## config.mk

```make
export PLATFORM = ihp-sg13g2
export DESIGN_NAME = traffic_phase_ctrl
export DESIGN_NICKNAME = d
export VERILOG_FILES = /design/src/rtl/traffic_phase_ctrl.sv
export SDC_FILE = /design/constraint.sdc
export NUM_CORES = 1
export LEC_CHECK = 0
export BUFFER_PORTS_ARGS = -buffer_cell sg13g2_buf_1
export CORE_MARGIN = 24
export CORE_UTILIZATION = 55
export DETAILED_ROUTE_END_ITERATION = 16
export PLACE_DENSITY_LB_ADDON = 0.08
export SYNTH_ARGS = -nofsm -noshare
export SYNTH_HDL_FRONTEND = slang
export SYNTH_SLANG_ARGS = --single-unit
```

## constraint.sdc

```tcl
create_clock -name clk -period 2.6 [get_ports clk]
set_clock_uncertainty 0.1 [all_clocks]
set_input_delay 0.26 -clock clk [delete_from_list [all_inputs] [get_ports clk]]
set_output_delay 0.26 -clock clk [all_outputs]
set_load 0.005 [all_outputs]
```

## src/rtl/traffic_phase_ctrl.sv

```systemverilog
// Two-road intersection phase scheduler with prescaled tick and BCD countdown of ticks left in the phase.
// Pedestrian path (ped_req synchronizer, ped_pend, walk lamp) is built only when TRAFFIC_PED_EN is defined.
module traffic_phase_ctrl #(
  parameter int TICK_DIV     = 20000000,
  parameter int MAIN_GREEN_T = 45,
  parameter int YELLOW_T     = 8,
  parameter int ALL_RED_T    = 2,
  parameter int SIDE_GREEN_T = 20
) (
  input  logic       clk,
  input  logic       rst_n,
  input  logic       x,
  input  logic       ped_req,
  output logic [2:0] main_lamp,
  output logic [2:0] side_lamp,
  output logic       walk,
  output logic [2:0] phase,
  output logic [3:0] num,
  output logic [3:0] num1
);

  typedef enum logic [2:0] {
    MAIN_G = 3'd0,
    MAIN_Y = 3'd1,
    RED1   = 3'd2,
    SIDE_G = 3'd3,
    SIDE_Y = 3'd4,
    RED2   = 3'd5
  } phase_t;

  function automatic logic [7:0] to_bcd(input int v);
    to_bcd = {4'(v / 10), 4'(v % 10)};
  endfunction

  localparam int               DIV_W       = $clog2(TICK_DIV);
  localparam logic [DIV_W-1:0] DIV_LAST    = DIV_W'(TICK_DIV - 1);
  localparam logic [7:0]       BCD_MAIN_G  = to_bcd(MAIN_GREEN_T);
  localparam logic [7:0]       BCD_YELLOW  = to_bcd(YELLOW_T);
  localparam logic [7:0]       BCD_ALL_RED = to_bcd(ALL_RED_T);
  localparam logic [7:0]       BCD_SIDE_G  = to_bcd(SIDE_GREEN_T);

  localparam logic [2:0] LAMP_R = 3'b100;
  localparam logic [2:0] LAMP_Y = 3'b010;
  localparam logic [2:0] LAMP_G = 3'b001;

  function automatic logic [7:0] phase_len(input phase_t p);
    case (p)
      MAIN_Y, SIDE_Y: phase_len = BCD_YELLOW;
      RED1, RED2:     phase_len = BCD_ALL_RED;
      SIDE_G:         phase_len = BCD_SIDE_G;
      default:        phase_len = BCD_MAIN_G;
    endcase
  endfunction

  function automatic phase_t phase_succ(input phase_t p);
    case (p)
      MAIN_G:  phase_succ = MAIN_Y;
      MAIN_Y:  phase_succ = RED1;
      RED1:    phase_succ = SIDE_G;
      SIDE_G:  phase_succ = SIDE_Y;
      SIDE_Y:  phase_succ = RED2;
      default: phase_succ = MAIN_G;
    endcase
  endfunction

  // Free-running prescaler; deliberately not restarted on phase changes.
  logic [DIV_W-1:0] r_div_cnt;
  logic             w_tick;

  assign w_tick = (r_div_cnt == DIV_LAST);

  always_ff @(posedge clk or negedge rst_n) begin
    if (!rst_n) begin
      r_div_cnt <= '0;
    end else if (w_tick) begin
      r_div_cnt <= '0;
    end else begin
      r_div_cnt <= r_div_cnt + 1'b1;
    end
  end

  phase_t     r_phase;
  logic [7:0] r_rem;
  logic [2:0] r_main_lamp;
  logic [2:0] r_side_lamp;
  logic       r_walk;
  logic       r_walk_sel;

  phase_t     w_phase_next;
  logic [7:0] w_rem_next;
  logic [7:0] w_rem_dec;
  logic [2:0] w_main_next;
  logic [2:0] w_side_next;
  logic       w_walk_next;
  logic       w_walk_sel_next;
  logic       w_enter_side;
  logic       w_demand;

  logic r_x_meta;
  logic r_x_sync;
  logic r_car_pend;
  logic w_ped_pend;

  always_ff @(posedge clk or negedge rst_n) begin
    if (!rst_n) begin
      r_x_meta <= 1'b0;
      r_x_sync <= 1'b0;
    end else begin
      r_x_meta <= x;
      r_x_sync <= r_x_meta;
    end
  end

  always_ff @(posedge clk or negedge rst_n) begin
    if (!rst_n) begin
      r_car_pend <= 1'b0;
    end else if (w_enter_side) begin
      r_car_pend <= 1'b0;
    end else if ((r_phase != SIDE_G) && r_x_sync) begin
      r_car_pend <= 1'b1;
    end
  end

`ifdef TRAFFIC_PED_EN
  logic r_ped_meta;
  logic r_ped_sync;
  logic r_ped_pend;

  always_ff @(posedge clk or negedge rst_n) begin
    if (!rst_n) begin
      r_ped_meta <= 1'b0;
      r_ped_sync <= 1'b0;
      r_ped_pend <= 1'b0;
    end else begin
      r_ped_meta <= ped_req;
      r_ped_sync <= r_ped_meta;
      if (w_enter_side) begin
        r_ped_pend <= 1'b0;
      end else if ((r_phase != SIDE_G) && r_ped_sync) begin
        r_ped_pend <= 1'b1;
      end
    end
  end

  assign w_ped_pend = r_ped_pend;
`else
  // Button has no effect in this build; the walk path folds away to constant 0.
  assign w_ped_pend = 1'b0 & ped_req;
`endif

  assign w_demand = r_car_pend | w_ped_pend;

  // BCD decrement that saturates at 00.
  always_comb begin
    w_rem_dec = r_rem;
    if (r_rem[3:0] != 4'd0) begin
      w_rem_dec[3:0] = r_rem[3:0] - 4'd1;
    end else if (r_rem[7:4] != 4'd0) begin
      w_rem_dec[3:0] = 4'd9;
      w_rem_dec[7:4] = r_rem[7:4] - 4'd1;
    end
  end

  always_comb begin
    w_phase_next = r_phase;
    w_rem_next   = r_rem;
    if (w_tick) begin
      case (r_phase)
        MAIN_G: begin
          if (((r_rem == 8'h01) || (r_rem == 8'h00)) && w_demand) begin
            w_phase_next = MAIN_Y;
            w_rem_next   = phase_len(MAIN_Y);
          end else begin
            w_rem_next = w_rem_dec;
          end
        end
        MAIN_Y, RED1, SIDE_G, SIDE_Y, RED2: begin
          if (r_rem == 8'h01) begin
            w_phase_next = phase_succ(r_phase);
            w_rem_next   = phase_len(phase_succ(r_phase));
          end else begin
            w_rem_next = w_rem_dec;
          end
        end
        default: begin
          w_phase_next = MAIN_G;
          w_rem_next   = BCD_MAIN_G;
        end
      endcase
    end
  end

  // Lamps are decoded from the next phase so they register together with it.
  always_comb begin
    w_main_next = LAMP_R;
    w_side_next = LAMP_R;
    case (w_phase_next)
      MAIN_G:  w_main_next = LAMP_G;
      MAIN_Y:  w_main_next = LAMP_Y;
      SIDE_G:  w_side_next = LAMP_G;
      SIDE_Y:  w_side_next = LAMP_Y;
      default: begin
        w_main_next = LAMP_R;
        w_side_next = LAMP_R;
      end
    endcase
  end

  assign w_enter_side    = (r_phase != SIDE_G) && (w_phase_next == SIDE_G);
  assign w_walk_sel_next = w_enter_side ? w_ped_pend : r_walk_sel;
  assign w_walk_next     = (w_phase_next == SIDE_G) && w_walk_sel_next;

  always_ff @(posedge clk or negedge rst_n) begin
    if (!rst_n) begin
      r_phase     <= MAIN_G;
      r_rem       <= BCD_MAIN_G;
      r_main_lamp <= LAMP_G;
      r_side_lamp <= LAMP_R;
      r_walk      <= 1'b0;
      r_walk_sel  <= 1'b0;
    end else begin
      r_phase     <= w_phase_next;
      r_rem       <= w_rem_next;
      r_main_lamp <= w_main_next;
      r_side_lamp <= w_side_next;
      r_walk      <= w_walk_next;
      r_walk_sel  <= w_walk_sel_next;
    end
  end

  assign main_lamp = r_main_lamp;
  assign side_lamp = r_side_lamp;
  assign walk      = r_walk;
  assign phase     = r_phase;
  assign num       = r_rem[3:0];
  assign num1      = r_rem[7:4];

endmodule

```

# Yosys cells after proc, flatten, opt, wreduce, memory -nomap -nowiden
# Cells that the tools add are included.
# op_classes
n_reduce_logical	14
n_addsub	3
muxes	22
eq_ne	16
# ops
op	count
25-bit by 1-bit adder with 25-bit output (second input constant)	1
25-bit == test (second input constant)	1
25-bit 2-to-1 mux	1
8-bit 2-to-1 mux	3
7-bit case mux with 3 select lines	1
3-bit 2-to-1 mux	6
3-bit case mux with 2 select lines	3
8-bit case mux with 2 select lines	1
3-bit by 2-bit == test with 1-bit output (second input constant)	5
3-bit == test (second input constant)	5
3-bit case mux with 5 select lines	1
3-bit case mux with 4 select lines	1
3-bit by 1-bit == test with 1-bit output (second input constant)	3
8-bit by 1-bit == test with 1-bit output (second input constant)	1
8-bit logical NOT	1
4-bit 2-to-1 mux	2
4-bit nonzero test	2
4-bit by 1-bit subtractor with 4-bit output (second input constant)	2
3-bit logical NOT	2
5-bit OR reduction	1
1-bit logical AND	4
2-bit OR reduction	2
1-bit 2-to-1 mux	3
3-bit by 2-bit inequality test with 1-bit output (second input constant)	1
other kinds (2)	2
# totals
elab_cells	65
out_inout_bits	18
regBits	47

# Depth between registers and ports, before layout
# Gate-level depths: netlist of the first run.
# depth
depth_word	10
depth_mapped	8
depth_no_buf	5

# Worst setup path after synthesis of the first run
# OpenSTA, ideal clock, no wires.
# synth_path
path_type	register to register
startpoint	register r_div_cnt[1]
endpoint	register r_main_lamp[1], in the netlist main_lamp[1]
t_arrival_ns	1.080
setup_ns	0.126
setup_slack_ns	1.294
period_less_slack_ns	1.306
path_stages_with_launch	9
path_cell_list	dfrbpq_1 -> and4_1 -> buf_4 -> and2_1 -> buf_8 -> and4_1 -> buf_8 -> nand4_1 -> a21oi_1
# synth_between
elab_chain_cells	4
word_cells_on_any_way	5
classes_between	2 x eq/ne; 2 x mux; 1 x reduce/logical
# synth_lines
element	line	rtl
start, declared	67	logic [DIV_W-1:0] r_div_cnt;
start signal, assigned	78	r_div_cnt <= r_div_cnt + 1'b1;
25-bit == test *	70	assign w_tick = (r_div_cnt == DIV_LAST);
3-bit 2-to-1 mux *	167	if (w_tick) begin
3-bit by 1-bit == test with 1-bit output / 3-bit logical NOT (equally long branches)	197	case (w_phase_next)
3-bit case mux with 2 select lines *	197	
net w_main_next[1]	92	logic [2:0] w_main_next;
end signal, assigned	224	r_main_lamp <= w_main_next;
end, declared	84	logic [2:0] r_main_lamp;
# The timed path passes the listed nets; every way through them passes the cells marked *.
# A chain may end at the register's enable or synchronous reset.

# Worst setup path in the final report of the first run
# layout_path
startpoint	register r_div_cnt[20]
endpoint	register r_side_lamp[2], in the netlist side_lamp[2]
# layout_between
elab_chain_cells	4
word_cells_on_any_way	5
classes_between	3 x eq/ne; 2 x mux
# layout_lines
element	line	rtl
25-bit == test *	70	
3-bit 2-to-1 mux *	167	
3-bit == test / 3-bit by 2-bit == test with 1-bit output (equally long branches)	197	
3-bit case mux with 2 select lines *	197	
end signal, assigned	225	r_side_lamp <= w_side_next;
end, declared	85	logic [2:0] r_side_lamp;
# Every way passes the cells marked *; elsewhere a longest branch is shown, timed or not.

==> results.json, run 1 <==
{
  "metal3_usage_pct": 7.495,
  "post_drt_wl_per_cell_um": 23.83,
  "ys_seq_elements": 47,
  "dieArea_um2": 18780,
  "seq_area_frac_synth_pct": 52.81,
  "p_leak_nw": 188.3,
  "grt_pass1_wl_um": 11460,
  "fmax_mhz": 617.0,
  "netlist_area_um2": 4360,
  "hp-class": "flip-flop to flip-flop",
  "drive_above_1_share_pct": 5.190,
  "cp_max_fo": 8,
  "fin_crit_sh_pct": 62.33,
  "ctsLongestPathBuffers": 2,
  "cap_violations": 0,
  "slowest_stage": "nand4_1",
  "rsz0062_at_grt": "false",
  "synth_most_common_cell": "dfrbpq_1",
  "path_cells": "nand2_1 -> nor4_2 -> nand4_1 -> o21ai_1 -> o21ai_1",
  "synth_area_leaders": "dfrbpq_1 53%, xnor2_1 5.7%, o21ai_1 5.0%",
  "start_kind": "flip-flop",
  "drt-pass1-iter-count": 4,
  "metal2_usage_pct": 14.19,
  "drc": 0,
  "setup_viol": 0,
  "max_stage_delay_ps": 470,
  "via_per_inst": 6.363,
  "cts.clk_slew.worst_paths_ps": 50,
  "setup_tns_ps": 0,
  "coreArea_um2": 7385,
  "drv_slew": 0,
  "netlist_instances": 255,
  "utilization_pct": 62.85,
  "antenna_cells": 0,
  "place_congestion": 0.4628,
  "nets": 294,
  "ioPinCount": 22,
  "cts_root_buf": "buf_4",
  "place_inst": 278,
  "cts.sinks": 47,
  "drv_fanout": 0,
  "grt_util_metal4_pct": 0,
  "path_class": "flip-flop to flip-flop",
  "routed_wirelength_um": 6888,
  "num_vias": 1839,
  "ant_nets": 0,
  "synth_flop_cell": "dfrbpq_1",
  "power_density_nw_per_um2": 271.6,
  "cts_tree": "built",
  "area_delta_synth_final_pct": 6.450,
  "finalHoldViolCount": 0,
  "max-slew-margin-rel_pct": 81.43,
  "clk_latency_ps": 230,
  "synth_top_area_share_pct": 52.81,
  "endpoint_kind": "flip-flop",
  "reg2reg_setup_slack_ps": 980,
  "status": "completed",
  "synth_commonest_cells": "47 x dfrbpq_1, 24 x o21ai_1, 21 x nor2_1",
  "postLayoutCellArea_um2": 4641,
  "worst_ep_arrival_time_ps": 1630,
  "cts_buffers": 9,
  "cp.required_ps": 2610,
  "initial_core_util_pct": 59.04,
  "synth.avg_cell_area_um2": 17.10,
  "max_slew.worst_pin.slew_ps": 465.7,
  "tap_cells": 0,
  "grt_pass1_vias": 1874,
  "final_period_minus_worst_setup_slack_ps": 1621,
  "rows": 22,
  "layoutNonFillerInstCount": 289,
  "top_usage_layer": "Metal2",
  "port_buffers": 20,
  "cts_resized": 0,
  "vdd_drop_max_v": 0.002193,
  "htree_levels": 3,
  "hpwlAfterDp_um": 5191,
  "die_h_um": 137.0,
  "crit_path_frequent_cell": "o21ai_1",
  "yosysUniqueCellTypes": 29,
  "synth_top_cell_by_area": "dfrbpq_1",
  "finalPower_w": 0.001261,
  "grt_overflow": 0,
  "drt_iter0_markers": 90,
  "grt_max_degree": 9,
  "die_w_um": 137.0,
  "synth_nets": 259,
  "antenna_found_initial": 0,
  "gr-usage-all-layers_pct": 5.229,
  "yosys_warnings": 1,
  "post_dp_cell_area_um2": 4489
}
## power breakdown
| group | switching (W) | internal, W |
|---|---|---|
| combinational | 0.00000986 | 0.00000339 |
| clock | 0.000152 | 0.000128 |
| sequential | 0.000000273 | 0.000966 |
## sequential cells by signal, summed over array words and instances (netlist names)
name,flops
phase,3
r_div_cnt,25
r_rem,8
r_car_pend,1
main_lamp,3
walk,1
r_x_meta,1
r_walk_sel,1
side_lamp,3
r_x_sync,1
## cell type report
type                            count  area, um2
Multi-Input combinational cell    181       1842
Timing Repair Buffer               37      284.9
Clock buffer                        9      130.6
Clock inverter                      1      5.443
Sequential cell                    47       2302
Inverter                           14      76.20
Fill cell                         394       2743
## through the flow
step                setup WS, ps  hold slack [ps]
floorplan                   1294            83.58
global placement           965.8            84.45
detailed placement         954.4            95.55
CTS                        940.2            107.0
global route               802.9            110.9
finish                     979.3            103.7
## layer usage
layer   vias up  routed length (um)
Metal3       35                2799
Metal5        -                   0
Metal1      988                   -
Metal4        0                 252
Metal2      816                3837
## timing repair
action                                 in CTS  in global routing
setup buffers                               0                  0
endpoints found under the hold margin       1                  0
hold buffers                                1                  0
## layout by cell type, fill, tap and decap left out, types with 2 or more instances in the layout
master / n
and2_1: 6
nand2_1: 16
and4_1: 4
nand3_1: 11
and3_1: 2
buf_1: 35
nor4_2: 3
inv_1: 15
a21oi_1: 16
nor3_1: 7
or4_1: 2
dfrbpq_1: 47
xnor2_1: 17
nor2b_1: 3
xor2_1: 6
a21o_1: 2
buf_4: 10
o21ai_1: 24
nand4_1: 10
nand2b_1: 9
a22oi_1: 5
nor2_1: 21
or2_1: 8
nor4_1: 6
## worst max-delay path, delay by kind of cell (launching register included)
family	cells	cell delay (ps)
DFF	1	240
and+or+nand+nor	3	850
AOI/OAI and AO/OA	2	310
## kinds of logic (layout without fill, tap and decap cells)
| group | after synthesis | in the layout | synth area share (%) |
|---|---|---|---|
| AND/OR/NAND/NOR | 110 | 110 | 24.01 |
| AO/OA/AOI/OAI | 47 | 47 | 10.15 |
| flip-flops | 47 | 47 | 52.81 |
| buffers and inverters | 27 | 61 | 4.952 |
| XOR/XNOR | 23 | 23 | 7.657 |
| multiplexers | 1 | 1 | 0.4162 |
## worst paths after layout
kind	to	start	depth (start not counted)
setup / recovery	side_lamp[2]	r_div_cnt[20]	5
hold / removal	r_x_sync	r_x_meta	0
setup reg to reg	side_lamp[2]	r_div_cnt[20]	5
hold reg to reg	r_x_sync	r_x_meta	0
max in group asynchronous	side_lamp[1]	rst_n	4
min in group asynchronous	r_div_cnt[10]	rst_n	1
No activity file was read; power rests on OpenSTA's default activity.
==> inputs of run 2 (changes only) <==
--- a/config.mk
+++ b/config.mk
@@ -7,7 +7,7 @@
 export LEC_CHECK = 0
 export BUFFER_PORTS_ARGS = -buffer_cell sg13g2_buf_1
 export CORE_MARGIN = 24
-export CORE_UTILIZATION = 55
+export CORE_UTILIZATION = 53
 export DETAILED_ROUTE_END_ITERATION = 16
 export PLACE_DENSITY_LB_ADDON = 0.08
 export SYNTH_ARGS = -nofsm -noshare
==> constraint.sdc (replaced) <==
create_clock -name clk -period 1.45 [get_ports clk]
set_clock_uncertainty 0.1 [all_clocks]
set_input_delay 0.145 -clock clk [delete_from_list [all_inputs] [get_ports clk]]
set_output_delay 0.145 -clock clk [all_outputs]
set_load 0.005 [all_outputs]
==> results.json, run 2 (synthesis gave the netlist of run 1 again) <==
{
  "status": "completed",
  "cts.clk_slew.worst_paths_ps": 50,
  "drv_fanout": 0,
  "reg_top3": "r_div_cnt x25, r_rem x8",
  "area_delta_synth_final_pct": 11.94,
  "cp_max_fo": 7,
  "reg2reg_setup_slack_ps": 110,
  "path_cells": "nand2_1 -> nor4_2 -> and4_2 -> buf_4 -> a21oi_1 -> a21oi_1",
  "post_drt_wl_per_cell_um": 22.18,
  "p_leak_nw": 208.1,
  "drive_above_1_share_pct": 7.233,
  "htree_levels": 3,
  "ant_nets": 0,
  "initial_core_util_pct": 55.57,
  "worst_ep_arrival_time_ps": 1350,
  "setup_viol": 0,
  "grt_pass1_vias": 1942,
  "path_class": "flip-flop to flip-flop",
  "start_kind": "flip-flop",
  "grt_overflow": 0,
  "ioPinCount": 22,
  "max-slew-margin-rel_pct": 86.72,
  "antenna_cells": 0,
  "layout_common_cells": "58 x buf_1, 47 x dfrbpq_1, 24 x o21ai_1",
  "place_inst": 307,
  "coreArea_um2": 7845,
  "via_per_inst": 6.119,
  "hpwlAfterDp_um": 5434,
  "nFillCells": 403,
  "reg2reg_depth": 6,
  "rsz0062_at_grt": "false",
  "finalHoldViolCount": 0,
  "grt_pass1_wl_um": 11750,
  "largest_register": "r_div_cnt",
  "vdd_drop_max_v": 0.004062,
  "cp.required_ps": 1460,
  "cts.sinks": 47,
  "num_vias": 1946,
  "r2r-start": "r_div_cnt[11]",
  "drc": 0,
  "fin_crit_sh_pct": 92.66,
  "max_slew.worst_pin.slew_ps": 332.9,
  "final_common_cell": "buf_1",
  "routed_wirelength_um": 7054,
  "final_period_minus_worst_setup_slack_ps": 1344,
  "tap_cells": 0,
  "multi_input_area_um2": 1845,
  "die_w_um": 138.7,
  "rr_endpoint": "main_lamp[0]",
  "cts_tree": "built",
  "slowest_stage": "and4_2",
  "power_density_nw_per_um2": 464.4,
  "grt_max_degree": 9,
  "antenna_found_initial": 0,
  "gr-usage-all-layers_pct": 5.318,
  "post_dp_cell_area_um2": 4723,
  "whs_path_depth": 0,
  "dieArea_um2": 19240,
  "endpoint_kind": "flip-flop",
  "port_buffers": 20,
  "setup_tns_ps": 0,
  "clk_latency_ps": 230,
  "postLayoutCellArea_um2": 4881,
  "rows": 23,
  "cap_violations": 0,
  "ctsLongestPathBuffers": 2,
  "die_h_um": 138.7,
  "fmax_mhz": 744.3,
  "cts_buffers": 9,
  "register_area_um2": 2302,
  "largest_register_ff_count": 25,
  "place_congestion": 0.4810,
  "hold_path_startpoint": "r_x_meta",
  "cts_root_buf": "buf_4",
  "cts_post_setup_buffers_inserted": 0,
  "nets": 323,
  "drt-pass1-iter-count": 4,
  "whs_endpoint": "r_x_sync",
  "crit_path_frequent_cell": "a21oi_1",
  "drt_iter0_markers": 95,
  "drv_slew": 0,
  "layoutNonFillerInstCount": 318,
  "max_stage_delay_ps": 270,
  "hp-class": "flip-flop to flip-flop"
}
==> run 2: cell count changes in the layout (fill, tap and decap cells not counted) <==
cell,previous run,this run
and4_1,4,2
and4_2,0,2
buf_1,35,58
buf_2,0,5
buf_8,0,1
==> run 2: area by class of cell <==
cell class | instances | share of cell area [%]
Inverter | 14 | 1.561
Multi-Input combinational cell | 181 | 37.81
Clock inverter | 1 | 0.1115
Sequential cell | 47 | 47.17
Clock buffer | 9 | 2.677
Timing Repair Buffer | 66 | 10.67
==> run 2: through the flow <==
| stage | setup slack (ps) | utilization (%) | hold WS (ps) | total power (W) |
|---|---|---|---|---|
| after floorplan | 144.1 | - | 77.23 | 0.001757 |
| after global placement | 108.1 | 60.20 | 85.48 | 0.001781 |
| after detailed placement | 99.33 | 60.20 | 84.22 | 0.001782 |
| after CTS | 88.40 | 62.14 | 95.16 | 0.002281 |
| after global routing | 6.309 | 62.21 | 97.93 | 0.002336 |
| final | 106.5 | 62.21 | 97.20 | 0.002267 |
==> run 2: how the worst max path moves through the flow <==
stage             startpoint      endpoint  slack, ps  cells past startpoint
6_report       r_div_cnt[11]  main_lamp[0]        110                      6
5_1_grt        r_div_cnt[11]      phase[1]          6                      6
4_1_cts         r_div_cnt[2]  main_lamp[0]         90                      6
3_5_place_dp    r_div_cnt[2]      r_rem[6]        100                      6
3_3_place_gp    r_div_cnt[2]  side_lamp[1]        110                      6
2_1_floorplan   r_div_cnt[1]  main_lamp[1]        140                      8
==> run 2: critical path: cells and delay by family, from the launching register on <==
family	cells	cell delay [ps]
simple gates	3	600
flops	1	220
compound gates	2	150
buf+inv	1	130
==> run 2: what timing repair did <==
item,CTS,global route
endpoints found under the hold margin,1,0
setup endpoints to repair,0,6
gates resized for setup,0,3
hold buffers,1,0
==> run 2: power by group <==
group | switching (W) | internal (W)
Combinational | 0.0000181 | 0.00000848
Sequential | 0.000000342 | 0.00173
Clock | 0.000276 | 0.000230
==> run 2: layer usage <==
layer   up-vias  GRT usage [%]  routed length (um)
Metal4        0              0                  95
Metal1     1044              -                   -
Metal5        -              0                   0
Metal3       24          7.533                2948
Metal2      878          14.59                4011
==> inputs of run 3 (changes only) <==
--- a/config.mk
+++ b/config.mk
@@ -5,9 +5,10 @@
 export SDC_FILE = /design/constraint.sdc
 export NUM_CORES = 1
 export LEC_CHECK = 0
-export BUFFER_PORTS_ARGS = -buffer_cell sg13g2_buf_1
+export BUFFER_PORTS_ARGS = -buffer_cell sg13g2_buf_4
 export CORE_MARGIN = 24
 export CORE_UTILIZATION = 53
+export CTS_BUF_LIST = sg13g2_buf_4 sg13g2_buf_8 sg13g2_buf_16
 export DETAILED_ROUTE_END_ITERATION = 16
 export PLACE_DENSITY_LB_ADDON = 0.08
 export SYNTH_ARGS = -nofsm -noshare
==> results.json, run 3 (synthesis gave the netlist of run 1 again) <==
{
  "coreArea_um2": 7845,
  "ioPinCount": 22,
  "cp.required_ps": 1460,
  "ant_nets": 0,
  "wl_metal3_um": 3014,
  "finalHoldViolCount": 0,
  "max_stage_delay_ps": 260,
  "largest_register_ff_count": 25,
  "grt_max_degree": 9,
  "initial_core_util_pct": 55.57,
  "tap_cells": 0,
  "path_cells": "and4_2 -> and2_1 -> and4_2 -> buf_4 -> a21o_1 -> a21oi_1",
  "power_density_nw_per_um2": 450.3,
  "wl_metal2_um": 3813,
  "drive_above_1_share_pct": 14.24,
  "setup_viol": 0,
  "drt-pass1-iter-count": 4,
  "crit_family": "simple AND/OR/NAND/NOR gates",
  "via_per_inst": 6.142,
  "final_common_cell": "dfrbpq_1",
  "max-slew-margin-rel_pct": 85.02,
  "rows": 23,
  "route.metal4.wl_um": 122,
  "cts.sinks": 47,
  "post_drt_wl_per_cell_um": 22.00,
  "cp_max_fo": 8,
  "vdd_drop_max_v": 0.005339,
  "nets": 321,
  "port_buffers": 20,
  "max_slew.worst_pin.slew_ps": 375.6,
  "fmax_mhz": 747.0,
  "finalPower_w": 0.002263,
  "num_vias": 1941,
  "routed_wirelength_um": 6951,
  "dr.max_layer_used": "Metal4",
  "cts.clk_slew.worst_paths_ps": 50,
  "die_w_um": 138.7,
  "cts_tree": "built",
  "slowest_stage": "and4_2",
  "die_h_um": 138.7,
  "drt_iter0_markers": 100,
  "setup_tns_ps": 0,
  "crit_path_frequent_cell": "and4_2",
  "area_delta_synth_final_pct": 15.27,
  "utilization_pct": 64.06,
  "fin_crit_sh_pct": 92.33,
  "post_dp_cell_area_um2": 4828,
  "worst_ep_arrival_time_ps": 1350,
  "hp-class": "flip-flop to flip-flop",
  "start_kind": "flip-flop",
  "reg_top3": "r_div_cnt x25, r_rem x8",
  "hpwlAfterDp_um": 5279,
  "grt_pass1_wl_um": 11730,
  "clk_latency_ps": 230,
  "antenna_cells": 0,
  "drv_slew": 0,
  "p_leak_nw": 198.8,
  "ctsLongestPathBuffers": 2,
  "drc": 0,
  "grt_overflow": 0,
  "path_buf_inv": 1,
  "cts_buffers": 9,
  "gr-usage-all-layers_pct": 5.292,
  "grt_pass1_vias": 2047,
  "antenna_found_initial": 0,
  "layout_common_cells": "46 x dfrbpq_1, 34 x buf_1, 33 x buf_4",
  "endpoint_kind": "flip-flop",
  "place_congestion": 0.4860,
  "largest_register": "r_div_cnt",
  "cap_violations": 0,
  "rsz0062_at_grt": "false",
  "htree_levels": 3,
  "status": "completed",
  "layoutNonFillerInstCount": 316,
  "dieArea_um2": 19240,
  "path_class": "flip-flop to flip-flop",
  "postLayoutCellArea_um2": 5026,
  "final_period_minus_worst_setup_slack_ps": 1339,
  "place_inst": 303,
  "cts_root_buf": "buf_4",
  "nFillCells": 413,
  "drv_fanout": 0
}
## run 3: cell types whose count changed in the layout (fill, tap and decap cells not counted), sizes merged
cell / change
buf: -3
dlygate4sd3: +1
## run 3: stage by stage
stage | hold slack (ps) | worst slack (ps)
finish | 97.06 | 111.3
global route | 105.4 | 2.943
floorplan | 77.23 | 144.1
global placement | 86.49 | 69.24
detailed placement | 86.58 | 55.60
CTS | 100.6 | 53.90
## run 3: layout make-up
cell class,count,area (um2),area share [%]
multi-input combinational,181,1845,36.71
sequential,47,2304,45.85
clock buffer,9,130.6,2.599
inverter,14,76.20,1.516
timing repair buffer,64,664.1,13.21
clock inverter,1,5.443,0.1083
## run 3: worst paths after layout
kind / from / endpoint / slack (ps) / cells past startpoint
min in group asynchronous: rst_n / r_div_cnt[21] / 370 / 2
worst min register to register: r_x_meta / r_x_sync / 100 / 0
worst max register to register: r_div_cnt[2] / main_lamp[1] / 110 / 6
worst max-delay path: r_div_cnt[2] / main_lamp[1] / 110 / 6
worst min-delay path: r_x_meta / r_x_sync / 100 / 0
max in group asynchronous: rst_n / phase[2] / 470 / 4
## run 3: metal layers
metal | vias to the layer above | GRT usage (%)
Metal1 | 1040 | -
Metal2 | 871 | 13.21
Metal3 | 30 | 8.497
Metal4 | 0 | 0
Metal5 | - | 0
## run 3: where the power goes
part | total [W] | switching (W) | internal (W)
clock | 0.000502 | 0.000271 | 0.000230
sequential | 0.00173 | 0.000000332 | 0.00173
combinational | 0.0000281 | 0.0000177 | 0.0000104
total | 0.00226 | 0.000289 | 0.00197
## run 3: what timing repair did
| action | in CTS | in global routing |
|---|---|---|
| hold buffers | 2 | 0 |
| resized for setup | 0 | 6 |
| endpoints found under the setup margin | 0 | 22 |
| hold endpoints to repair | 2 | 0 |
| setup buffers | 0 | 1 |
